==> config.mk <==
export PLATFORM = ihp-sg13g2
export DESIGN_NAME = usb_data_tx_seq
export DESIGN_NICKNAME = d
export VERILOG_FILES = /design/src/rtl/usb_data_tx_seq.sv
export SDC_FILE = /design/constraint.sdc
export NUM_CORES = 1
export LEC_CHECK = 0
export BUFFER_PORTS_ARGS = -buffer_cell sg13g2_buf_2
export CAP_MARGIN = 15
export CORE_MARGIN = 20
export CORE_UTILIZATION = 25
export DETAILED_ROUTE_END_ITERATION = 16
export GPL_ROUTABILITY_DRIVEN = 1
export PLACE_DENSITY_LB_ADDON = 0.15
export RECOVER_POWER = 50
export SLEW_MARGIN = 10
export SYNTH_ARGS = -nofsm -noshare
export SYNTH_HDL_FRONTEND = slang
export SYNTH_SLANG_ARGS = --single-unit
==> constraint.sdc <==
create_clock -name clk -period 1.8 [get_ports clk]
set_clock_uncertainty 0.15 [all_clocks]
set_input_delay 0.36 -clock clk [delete_from_list [all_inputs] [get_ports clk]]
set_output_delay 0.36 -clock clk [all_outputs]
set_load 0.005 [all_outputs]
==> src/rtl/usb_data_tx_seq.sv <==
// usb_data_tx_seq: buffers one DATAx payload, then streams PID, payload and the
// crc16 engine's CRC bits LSB-first while supervising the engine with a watchdog.
// state     | meaning
// IDLE      | waiting for tx_go
// LOAD      | accepting payload bytes into the buffer
// PID       | shifting {~pid,pid}
// DATA      | shifting payload, feeding the crc engine
// WAIT_CRC  | waiting for crc_ready
// CRC       | forwarding engine CRC bits
// WAIT_DONE | waiting for crc_done
// ABORT     | flush the engine, flag timeout
module usb_data_tx_seq #(
  parameter int PAYLOAD_BYTES = 8,
  parameter int CRC_BITS      = 16,
  parameter int TIMEOUT       = 32
) (
  input  logic       clk,
  input  logic       rst_n,
  input  logic       tx_go,
  input  logic [3:0] pid_i,
  input  logic [7:0] pl_data,
  input  logic       pl_valid,
  output logic       pl_ready,
  output logic       bit_out,
  output logic       bit_valid,
  output logic       pkt_start,
  output logic       pkt_end,
  output logic       busy,
  output logic       err_timeout,
  output logic       crc_start,
  output logic       crc_bit,
  output logic       crc_rec,
  input  logic       crc_out,
  input  logic       crc_ready,
  input  logic       crc_done
);

  localparam int IDX_W = $clog2(PAYLOAD_BYTES);
  localparam int CNT_W = $clog2(CRC_BITS + 1);
  localparam int TMO_W = $clog2(TIMEOUT + 1);

  typedef enum logic [2:0] {
    S_IDLE, S_LOAD, S_PID, S_DATA, S_WAIT_CRC, S_CRC, S_WAIT_DONE, S_ABORT
  } state_t;

  state_t           state, state_nx;
  logic [3:0]       pid_r;
  logic [IDX_W-1:0] byte_idx;
  logic [2:0]       bit_idx;
  logic [CNT_W-1:0] crc_cnt;
  logic [TMO_W-1:0] tmo;
  logic [7:0]       pl_buf [PAYLOAD_BYTES];
  logic [7:0]       pid_byte;
  logic [7:0]       cur_byte;
  logic             last_byte;
  logic             tmo_hit;

  assign pid_byte  = {~pid_r, pid_r};
  assign cur_byte  = pl_buf[byte_idx];
  assign last_byte = (byte_idx == IDX_W'(PAYLOAD_BYTES - 1));
  assign tmo_hit   = (tmo == TMO_W'(TIMEOUT - 1));
  assign busy      = (state != S_IDLE);

  always_comb begin
    state_nx  = state;
    pl_ready  = 1'b0;
    bit_out   = 1'b0;
    bit_valid = 1'b0;
    pkt_start = 1'b0;
    pkt_end   = 1'b0;
    crc_start = 1'b0;
    crc_bit   = 1'b0;
    crc_rec   = 1'b0;
    case (state)
      S_IDLE: if (tx_go) state_nx = S_LOAD;
      S_LOAD: begin
        pl_ready = 1'b1;
        if (pl_valid && last_byte) state_nx = S_PID;
      end
      S_PID: begin
        bit_valid = 1'b1;
        bit_out   = pid_byte[bit_idx];
        pkt_start = (bit_idx == 3'd0);
        if (bit_idx == 3'd7) begin
          crc_start = 1'b1;
          state_nx  = S_DATA;
        end
      end
      S_DATA: begin
        bit_valid = 1'b1;
        bit_out   = cur_byte[bit_idx];
        crc_bit   = cur_byte[bit_idx];
        if (last_byte && bit_idx == 3'd7) state_nx = S_WAIT_CRC;
      end
      S_WAIT_CRC: begin
        // the first CRC bit is already on crc_out when crc_ready rises
        if (crc_ready) begin
          bit_valid = 1'b1;
          bit_out   = crc_out;
          state_nx  = S_CRC;
        end else if (tmo_hit) begin
          state_nx = S_ABORT;
        end
      end
      S_CRC: begin
        if (crc_ready) begin
          bit_valid = 1'b1;
          bit_out   = crc_out;
          if (crc_cnt == CNT_W'(CRC_BITS - 1)) state_nx = S_WAIT_DONE;
        end else begin
          state_nx = S_ABORT;
        end
      end
      S_WAIT_DONE: begin
        if (crc_done) begin
          crc_rec  = 1'b1;
          pkt_end  = 1'b1;
          state_nx = S_IDLE;
        end else if (tmo_hit) begin
          state_nx = S_ABORT;
        end
      end
      S_ABORT: begin
        crc_rec  = 1'b1;
        state_nx = S_IDLE;
      end
      default: state_nx = S_IDLE;
    endcase
  end

  always_ff @(posedge clk or negedge rst_n) begin
    if (!rst_n) begin
      state       <= S_IDLE;
      pid_r       <= '0;
      byte_idx    <= '0;
      bit_idx     <= '0;
      crc_cnt     <= '0;
      tmo         <= '0;
      err_timeout <= 1'b0;
    end else begin
      state <= state_nx;
      if (state_nx != state) tmo <= '0;
      else if (state == S_WAIT_CRC || state == S_WAIT_DONE) tmo <= tmo + 1'b1;

      if (state == S_IDLE && tx_go) err_timeout <= 1'b0;
      else if (state_nx == S_ABORT) err_timeout <= 1'b1;

      case (state)
        S_IDLE: begin
          crc_cnt <= '0;
          if (tx_go) begin
            pid_r    <= pid_i;
            byte_idx <= '0;
            bit_idx  <= '0;
          end
        end
        S_LOAD: if (pl_valid) byte_idx <= last_byte ? '0 : byte_idx + 1'b1;
        S_PID: bit_idx <= bit_idx + 1'b1;
        S_DATA: begin
          bit_idx <= bit_idx + 1'b1;
          if (bit_idx == 3'd7) byte_idx <= last_byte ? '0 : byte_idx + 1'b1;
        end
        S_WAIT_CRC: if (crc_ready) crc_cnt <= CNT_W'(1);
        S_CRC: if (crc_ready) crc_cnt <= crc_cnt + 1'b1;
        default: ;
      endcase
    end
  end

  // payload storage carries no reset; contents only matter after a full LOAD
  always_ff @(posedge clk) begin
    if (state == S_LOAD && pl_valid) pl_buf[byte_idx] <= pl_data;
  end

endmodule

After elaboration in Yosys (flattened, before gate mapping) --
Memory sizes are Yosys's and may differ from the RTL's. Index checks and enable logic that the tools add are counted.
Operators by class: equal/unequal tests 18, add/subtract/negate cells 4, magnitude comparators 1, bitwise logic cells 1, reduce and logical (&&, ||, !) cells 19, muxes and demuxes 41
Operators by type and width (number):
- 3-bit 2-to-1 mux | 13
- 3-bit case mux with 8 select lines | 1
- 3-bit equality test (second input constant) | 7
- 1-bit 2-to-1 mux | 15
- 5-bit case mux with 3 select lines | 1
- 6-bit 2-to-1 mux | 2
- 5-bit 2-to-1 mux | 2
- 2-bit inequality test (second input constant) | 5
- 3-bit case mux with 3 select lines | 1
- 3-bit nonzero test | 3
- 3-bit by 1-bit adder with 3-bit output (second input constant) | 2
- 6-bit by 1-bit adder with 6-bit output (second input constant) | 1
- 1-bit binary-select mux with 3-bit select | 2
- 3-bit by 2-bit equality test with 1-bit output (second input constant) | 2
- 6-bit by 5-bit equality test with 1-bit output (second input constant) | 1
- 3-bit zero test | 2
- 3-bit case mux with 2 select lines | 1
- 2-bit nonzero test | 3
- 5-bit by 1-bit adder with 5-bit output (second input constant) | 1
- 5-bit by 4-bit equality test with 1-bit output (second input constant) | 1
- 1-bit logical AND | 4
- 3-bit by 4-bit < comparator with 1-bit output (second input constant) | 1
- 4-bit inverter | 1
- 1-bit case mux with 2 select lines | 2
- 8 further kinds | 10
Storage, ports and cells: register bits 25, memories kept 1, memory bits (writable) 64, input port bits 19, output and inout bits 10, logic and storage cells 92
Memory list:
- pl_buf | words 8, bits a word 8, rd ports 1, clocked after Yosys merged registers in 0, write ports 1, line 52 | logic [7:0] pl_buf [PAYLOAD_BYTES];

Longest topological paths before layout --
Gate-level depths: netlist of run 1.
depth after elaboration 7, gate-level depth with buffers 9, gate-level depth less buffers 6

Least setup slack after synthesis of run 1 --
Ideal clock, no wire load.
path kind reg-to-output, start point reg byte_idx[2], end point out bit_out, path buffers 3, slack 0.295 ns, arrival time 0.995 ns, cell stages (with the launch flop) 9, data required time 1.290 ns, cell sequence dfrbpq_1 buf_8 buf_4 buf_2 a221oi_1 a21o_1 a221oi_1 o21ai_1 o21ai_1
Between the ends: word-level cells in the longest chain between the ends 4
Ends and longest elaborated chain:
- from (decl) | line 48 | logic [IDX_W-1:0] byte_idx;
- from (signal assigned) | line 157 | S_LOAD: if (pl_valid) byte_idx <= last_byte ? '0 : byte_idx + 1'b1;
- from (signal assigned) | line 161 | if (bit_idx == 3'd7) byte_idx <= last_byte ? '0 : byte_idx + 1'b1;
- memory 8 x 8 bit
- 1-bit binary-select mux with 3-bit select | line 91 | bit_out = cur_byte[bit_idx];
- 1-bit 2-to-1 mux (implied by the code) | line 91
- 1-bit case mux with 3 select lines | line 74 | case (state)
- to (decl) | line 24 | output logic bit_out,
No other way between the ends. The select of a mux whose other input is x is not followed.

Final worst setup path of run 1 --
start point reg byte_idx[1], end point out bit_out
The elaborated chain is that of the path after synthesis.

==> metrics.md, run 1 <==
| Metric | Value |
|---|---|
| # diodes | `0` |
| Post-DP HPWL | `12.9 mm` |
| Pins over their fanout limit | `1` |
| Largest family of logic cells by synthesized area | `multiplexers` |
| GPL Wtd Cong | `0.477` |
| Drt via density | `5.89` |
| Syn Area/Cell | `19.3 sq um` |
| Area grow syn2layout | `18.6%` |
| Fraction of layout cells with a size suffix above 1 | `14.1%` |
| Worst setup SP type | `register` |
| Post-layout power | `0.00471 W` |
| Drt drc | `0` |
| YS warnings | `1` |
| Drt pass-1 iters | `4` |
| Failing checks | `max-fanout violations, negative setup slack` |
| Final hold viol count | `0` |
| Largest net degree at the start of global routing | `17` |
| CP top delay family | `multiplexers` |
| Number of global-route vias before repair | `3816` |
| Well tap count | `0` |
| CP required | `1290 ps` |
| Synthesized flop and latch total | `89` |
| Crit-path max FO | `8` |
| Critical path depth in cells | `9` |
| Fin crit period | `2040 ps` |
| First-pass GRT wire length | `26.6 mm` |
| Pwr dens | `457 nW/um^2` |
| Initial Util | `25.8%` |
| CTS tree | `built` |
| Maxcap violations | `0` |
| CTS max path bufs | `2` |
| Netlist cell types | `35` |
| Post-place setup slack | `-18.9 ps` |
| Post-Synthesis Cells | `451` |
| H-tree Lvls | `4` |
| Root Buffer | `buf_8` |
| CP max stage delay | `210 ps` |
| Crit. End Element | `primary output` |
| Setup slack after layout | `-238 ps` |
| Die Y | `226 um` |
| Proportion of synthesized area in mux cells | `20.2%` |
| Insertion delay to the later sink of the worst-skew pair | `300 ps` |
| Sequential standard cell area | `4360 sq um` |
| GRT Residual Overflow | `0` |
| Fillers | `2220` |
| Fin nets | `597` |
| Compound-Gate Fraction of Synth Area | `9.19%` |
| Critical Path, Cell by Cell | `buf_8 -> buf_1 -> mux2_1 -> mux4_1 -> inv_1 -> o21ai_1 -> nor3_2 -> o21ai_1 -> buf_2` |
| Syn Std Cell Area | `8690 sq um` |
| Final setup violating endpoints | `2` |
| Reg2reg path depth | `7` |
| CTS clk-pin slew, worst paths | `30 ps` |
| Transition time of the tightest slew-check pin | `361 ps` |
| Cells on Worst Hold Path | `2` |
| CP most frequent cell | `o21ai_1` |
| RSZ-0062 raised after global routing | `yes` |
| Setup CP Type | `register to primary output` |
| Maximum vdd drop | `4.03 mV` |
| Sequential area share after synthesis | `50.2%` |
| Critical Path AT | `1530 ps` |
| Simple-gate portion of the synthesized area | `12.6%` |
| CP max-delay cell | `mux4_1` |
| Post-route clock period utilization | `113%` |
| Core box area | `33700 sq um` |
| Xor/xnor share of the synthesized area | `1.00%` |
| Status | `finished with violations` |
| Fmax | `491 MHz` |
| Die Wd | `226 um` |
| WP buf/inv | `4` |
| Wire length per cell | `29.6 um` |
| CTS Sinks | `89` |
| Final slew viol count | `0` |
| DRT iter0 DRCs | `138` |
| DRT Wirelength | `17.2 mm` |
| Combined area of the multi-input logic cells | `3770 sq um` |
| Top-Level Pins | `29` |
| Total die area | `51300 sq um` |
| Initial antenna violation count | `0` |
| Leading post-synthesis cells by cell area | `dfrbpq_1 50%, mux2_1 17%, o21ai_1 3.7%, mux4_1 3.1%, nand2_1 2.4%` |
| CTS buffer count | `17` |
| PortBufs | `28` |
| Post-DP Area | `9440 sq um` |
| Pleak | `1520 nW` |
| Cell area after layout | `10300 sq um` |
| Tot GR Track Use | `4.70%` |
| Area share of the largest cell type after synthesis | `50.2%` |
| Via total after detailed routing | `3433` |
| Area leader, netlist | `dfrbpq_1` |
| DRT antenna net count | `0` |
| Max-slew headroom | `85.6%` |
| Hold Crit Class | `input pin to register` |
| Rows | `48` |
==> final timing paths <==
| path | startpoint | to | slack, ps |
|---|---|---|---|
| max in group asynchronous | rst_n | pid_r[1] | 910 |
| min reg2reg | err_timeout | err_timeout | 160 |
| min in group asynchronous | rst_n | crc_cnt[4] | 310 |
| min | pid_i[3] | pid_r[3] | 110 |
| max | byte_idx[1] | bit_out | -240 |
| max reg2reg | byte_idx[2] | pl_buf[7][4] | 140 |
==> placed cells by master, fill, tap and decap left out, drive strengths merged, types with 11 or more instances in the layout <==
| cell type | count |
|---|---|
| buf | 102 |
| a21o | 11 |
| mux2 | 82 |
| inv | 32 |
| dfrbpq | 89 |
| nand2b | 16 |
| o21ai | 35 |
| nand3 | 11 |
| nand2 | 29 |
| a21oi | 15 |
| tiehi | 64 |
| a22oi | 12 |
| and2 | 12 |
| nor2 | 24 |
==> registers in the layout, summed over array words and instances (netlist names) <==
signal / cells
tmo: 6
pl_buf: 64
bit_idx: 3
state: 3
pid_r: 4
byte_idx: 3
crc_cnt: 5
err_timeout: 1
==> repair_timing <==
action,4_1_cts,5_1_grt
hold buffers,0,0
pin swaps,3,3
hold endpoints to repair,0,0
gates resized for setup,9,10
setup endpoints to repair,2,5
setup buffers,4,2
==> worst register-to-register path, stage delays in order (launching register included) <==
cell and delay [ps]:
dfrbpq_2 210, buf_2 100, inv_2 60, buf_2 140
nor4_2 200, and2_1 140, buf_1 310, mux2_1 240
==> cell families (layout without fill, tap and decap cells) <==
family                 after synthesis  count (layout)
other                                1              64
buffers and inverters               65             134
XOR/XNOR                             6               6
multiplexers                        89              89
AO/OA/AOI/OAI                       78              78
AND/OR/NAND/NOR                    123             123
flip-flops                          89              89
==> metrics by stage <==
step | TNS (ps) | util, % | std cells | hold WS [ps]
2_1_floorplan | 0 | - | 514 | 120
3_3_place_gp | -13.2 | 28.0 | 553 | 153
3_5_place_dp | -18.9 | 28.0 | 553 | 155
4_1_cts | -503 | 30.5 | 581 | 81.2
5_1_grt | -956 | 30.6 | 583 | 82.5
6_report | -469 | 30.6 | 583 | 105
==> cell type report <==
cell class                 instances  area share (%)
multi-input combinational        296            36.6
tie                               64            4.51
clock inverter                     7           0.370
clock buffer                      17            7.28
sequential                        89            42.4
inverter                          25            1.37
timing repair buffer              85            7.51
==> synthesized netlist by cell type (all sizes together) <==
cell    instances
dfrbpq         89
mux2           82
buf            40
o21ai          35
nand2          29
inv            25
nor2           24
nand2b         16
a21oi          15
a22oi          12
and2           12
a21o           11
nand3          11
mux4            7
nor2b           7
nor3            7
a221oi          5
nand4           4
or2             4
xnor2           4
nor4            3
and3            2
nand3b          2
xor2            2
and4            1
or4             1
tiehi           1
==> metal layers <==
layer	up-vias	wire length [um]	global-route usage, %
Metal5	-	5	0
Metal4	2	259	0
Metal3	43	8120	8.07
Metal2	1558	8850	11.0
Metal1	1830	-	-
==> power breakdown <==
group          total (W)  switching, W  internal (W)
combinational  0.0000531     0.0000401     0.0000129
sequential       0.00266             0       0.00266
clock            0.00199      0.000650       0.00134
Power figures use the tool's default switching activity.
==> run 2: changes to the inputs <==
--- a/config.mk
+++ b/config.mk
@@ -11,6 +11,7 @@
 export CORE_UTILIZATION = 25
 export DETAILED_ROUTE_END_ITERATION = 16
 export GPL_ROUTABILITY_DRIVEN = 1
+export HOLD_SLACK_MARGIN = 0.12
 export PLACE_DENSITY_LB_ADDON = 0.15
 export RECOVER_POWER = 50
 export SLEW_MARGIN = 10
==> metrics.md, run 2 (synthesized netlist as in run 1, its figures left out) <==
| Metric | Value |
|---|---|
| Crit-path max FO | `8` |
| Max-slew headroom | `85.6%` |
| Fin nets | `601` |
| Setup slack after layout | `-235 ps` |
| CTS Sinks | `89` |
| Worst R2R Start | `byte_idx[2]` |
| Drt via density | `5.90` |
| Tot GR Track Use | `4.72%` |
| # diodes | `0` |
| Final Util | `30.7%` |
| Commonest cells after routing, fill and taps aside | `87 x dfrbpq_1, 82 x mux2_1, 64 x tiehi` |
| Rows | `48` |
| Worst setup SP type | `register` |
| Crit path from | `byte_idx[1]` |
| Post-layout power | `0.00471 W` |
| Pwr dens | `455 nW/um^2` |
| Initial antenna violation count | `0` |
| CTS buffer count | `17` |
| DRT iter0 DRCs | `128` |
| Final setup violating endpoints | `2` |
| Max reg flops | `64` |
| CTS tree | `built` |
| Die Wd | `226 um` |
| Failing checks | `max-fanout violations, negative setup slack` |
| Crit. End Element | `primary output` |
| Hold EP | `err_timeout` |
| Length of routed Metal3 wiring | `8.13 mm` |
| Total die area | `51300 sq um` |
| DRT Wirelength | `17.3 mm` |
| Fin crit period | `2040 ps` |
| Status | `finished with violations` |
| Fraction of layout cells with a size suffix above 1 | `13.8%` |
| Root Buffer | `buf_8` |
| Insertion delay to the later sink of the worst-skew pair | `300 ps` |
| CTS clk-pin slew, worst paths | `30 ps` |
| Largest registers | `pl_buf (64), tmo (6), crc_cnt (5)` |
| Core box area | `33700 sq um` |
| GPL Wtd Cong | `0.477` |
| Cell area after layout | `10400 sq um` |
| Largest net degree at the start of global routing | `17` |
| Maximum vdd drop | `4.06 mV` |
| Critical Path AT | `1530 ps` |
| Post-DP HPWL | `12.9 mm` |
| Fin Hold WS | `159 ps` |
| RSZ-0062 raised after global routing | `yes` |
| Fmax | `491 MHz` |
| H-tree Lvls | `4` |
| Final hold viol count | `0` |
| Initial Util | `25.8%` |
| Post-DP Area | `9440 sq um` |
| Drt pass-1 iters | `4` |
| GRT Residual Overflow | `0` |
| PortBufs | `28` |
| Well tap count | `0` |
| Number of global-route vias before repair | `3828` |
| Fillers | `2219` |
| Final slew viol count | `0` |
| Reg2Reg Setup Slack | `150 ps` |
| DRT antenna net count | `0` |
| Wire length per cell | `29.5 um` |
| Die Y | `226 um` |
| Transition time of the tightest slew-check pin | `361 ps` |
| Pins over their fanout limit | `1` |
| Drt drc | `0` |
| Hold Startpoint | `err_timeout` |
| Maxcap violations | `0` |
| Hold Crit Class | `register to register` |
| Cells on Worst Hold Path | `2` |
| CP required | `1290 ps` |
| Top-Level Pins | `29` |
| Via total after detailed routing | `3461` |
| Largest reg by FF count | `pl_buf` |
| CTS max path bufs | `2` |
| Area grow syn2layout | `19.3%` |
| Metal4 Wirelength | `233 um` |
| R2R Path End | `pl_buf[7][4]` |
| First-pass GRT wire length | `26.7 mm` |
| Setup CP Type | `register to primary output` |
| Post-route clock period utilization | `113%` |
| Pleak | `1510 nW` |
| Reg2reg path depth | `7` |
| Commonest non-fill, non-tap cell in the layout | `dfrbpq_1` |
| WL Metal2 | `8.95 mm` |
==> run 2: how the worst max path moves through the flow <==
stage	end	slack [ps]	depth (start not counted)
2_1_floorplan	bit_out	300	8
3_3_place_gp	bit_out	-10	9
3_5_place_dp	bit_out	-20	9
4_1_cts	bit_out	-280	9
5_1_grt	bit_out	-390	8
6_report	bit_out	-240	9
==> run 2: power breakdown <==
part	switching [W]	total [W]	internal, W
logic	0.0000410	0.0000586	0.0000175
clock network	0.000648	0.00199	0.00134
registers	0	0.00266	0.00266
total	0.000689	0.00471	0.00402
==> run 2: metrics by stage <==
stage                     TNS (ps)  worst slack (ps)  std cells
after floorplan                  0               295        514
after global placement       -13.2             -13.2        553
after detailed placement     -18.9             -18.9        553
after CTS                     -503              -280        585
after global routing          -956              -386        587
final                         -470              -235        587
==> run 2: final cells by class <==
cell class | instances | area (sq um) | share of cell area, %
Sequential cell | 89 | 4360 | 42.1
Multi-Input combinational cell | 296 | 3770 | 36.4
Timing Repair Buffer | 89 | 836 | 8.07
Clock buffer | 17 | 749 | 7.23
Tie cell | 64 | 464 | 4.48
Inverter | 25 | 142 | 1.37
Clock inverter | 7 | 38.1 | 0.368
==> run 2: timing repair <==
| action | in CTS | in global routing |
|---|---|---|
| hold buffers | 4 | 0 |
| pin swaps | 3 | 3 |
| gates resized for setup | 9 | 10 |
| setup buffers | 4 | 2 |
| endpoints found under the setup margin | 2 | 5 |
| endpoints found under the hold margin | 4 | 0 |
==> run 2: worst max-delay path, cell delays in order (launching register included) <==
cell and delay (ps):
dfrbpq_2 190, buf_2 120, buf_4 120, nand2b_1 110
o21ai_1 110, o21ai_1 80, a221oi_1 170, nor3_2 90
o21ai_1 130, buf_2 110
==> run 2: layer usage <==
layer | GRT usage, % | vias up | share of wire (%)
Metal4 | 0 | 2 | 1.3
Metal3 | 8.05 | 45 | 47
Metal2 | 11.1 | 1575 | 52
Metal1 | - | 1839 | -
Metal5 | 0 | - | 0.023
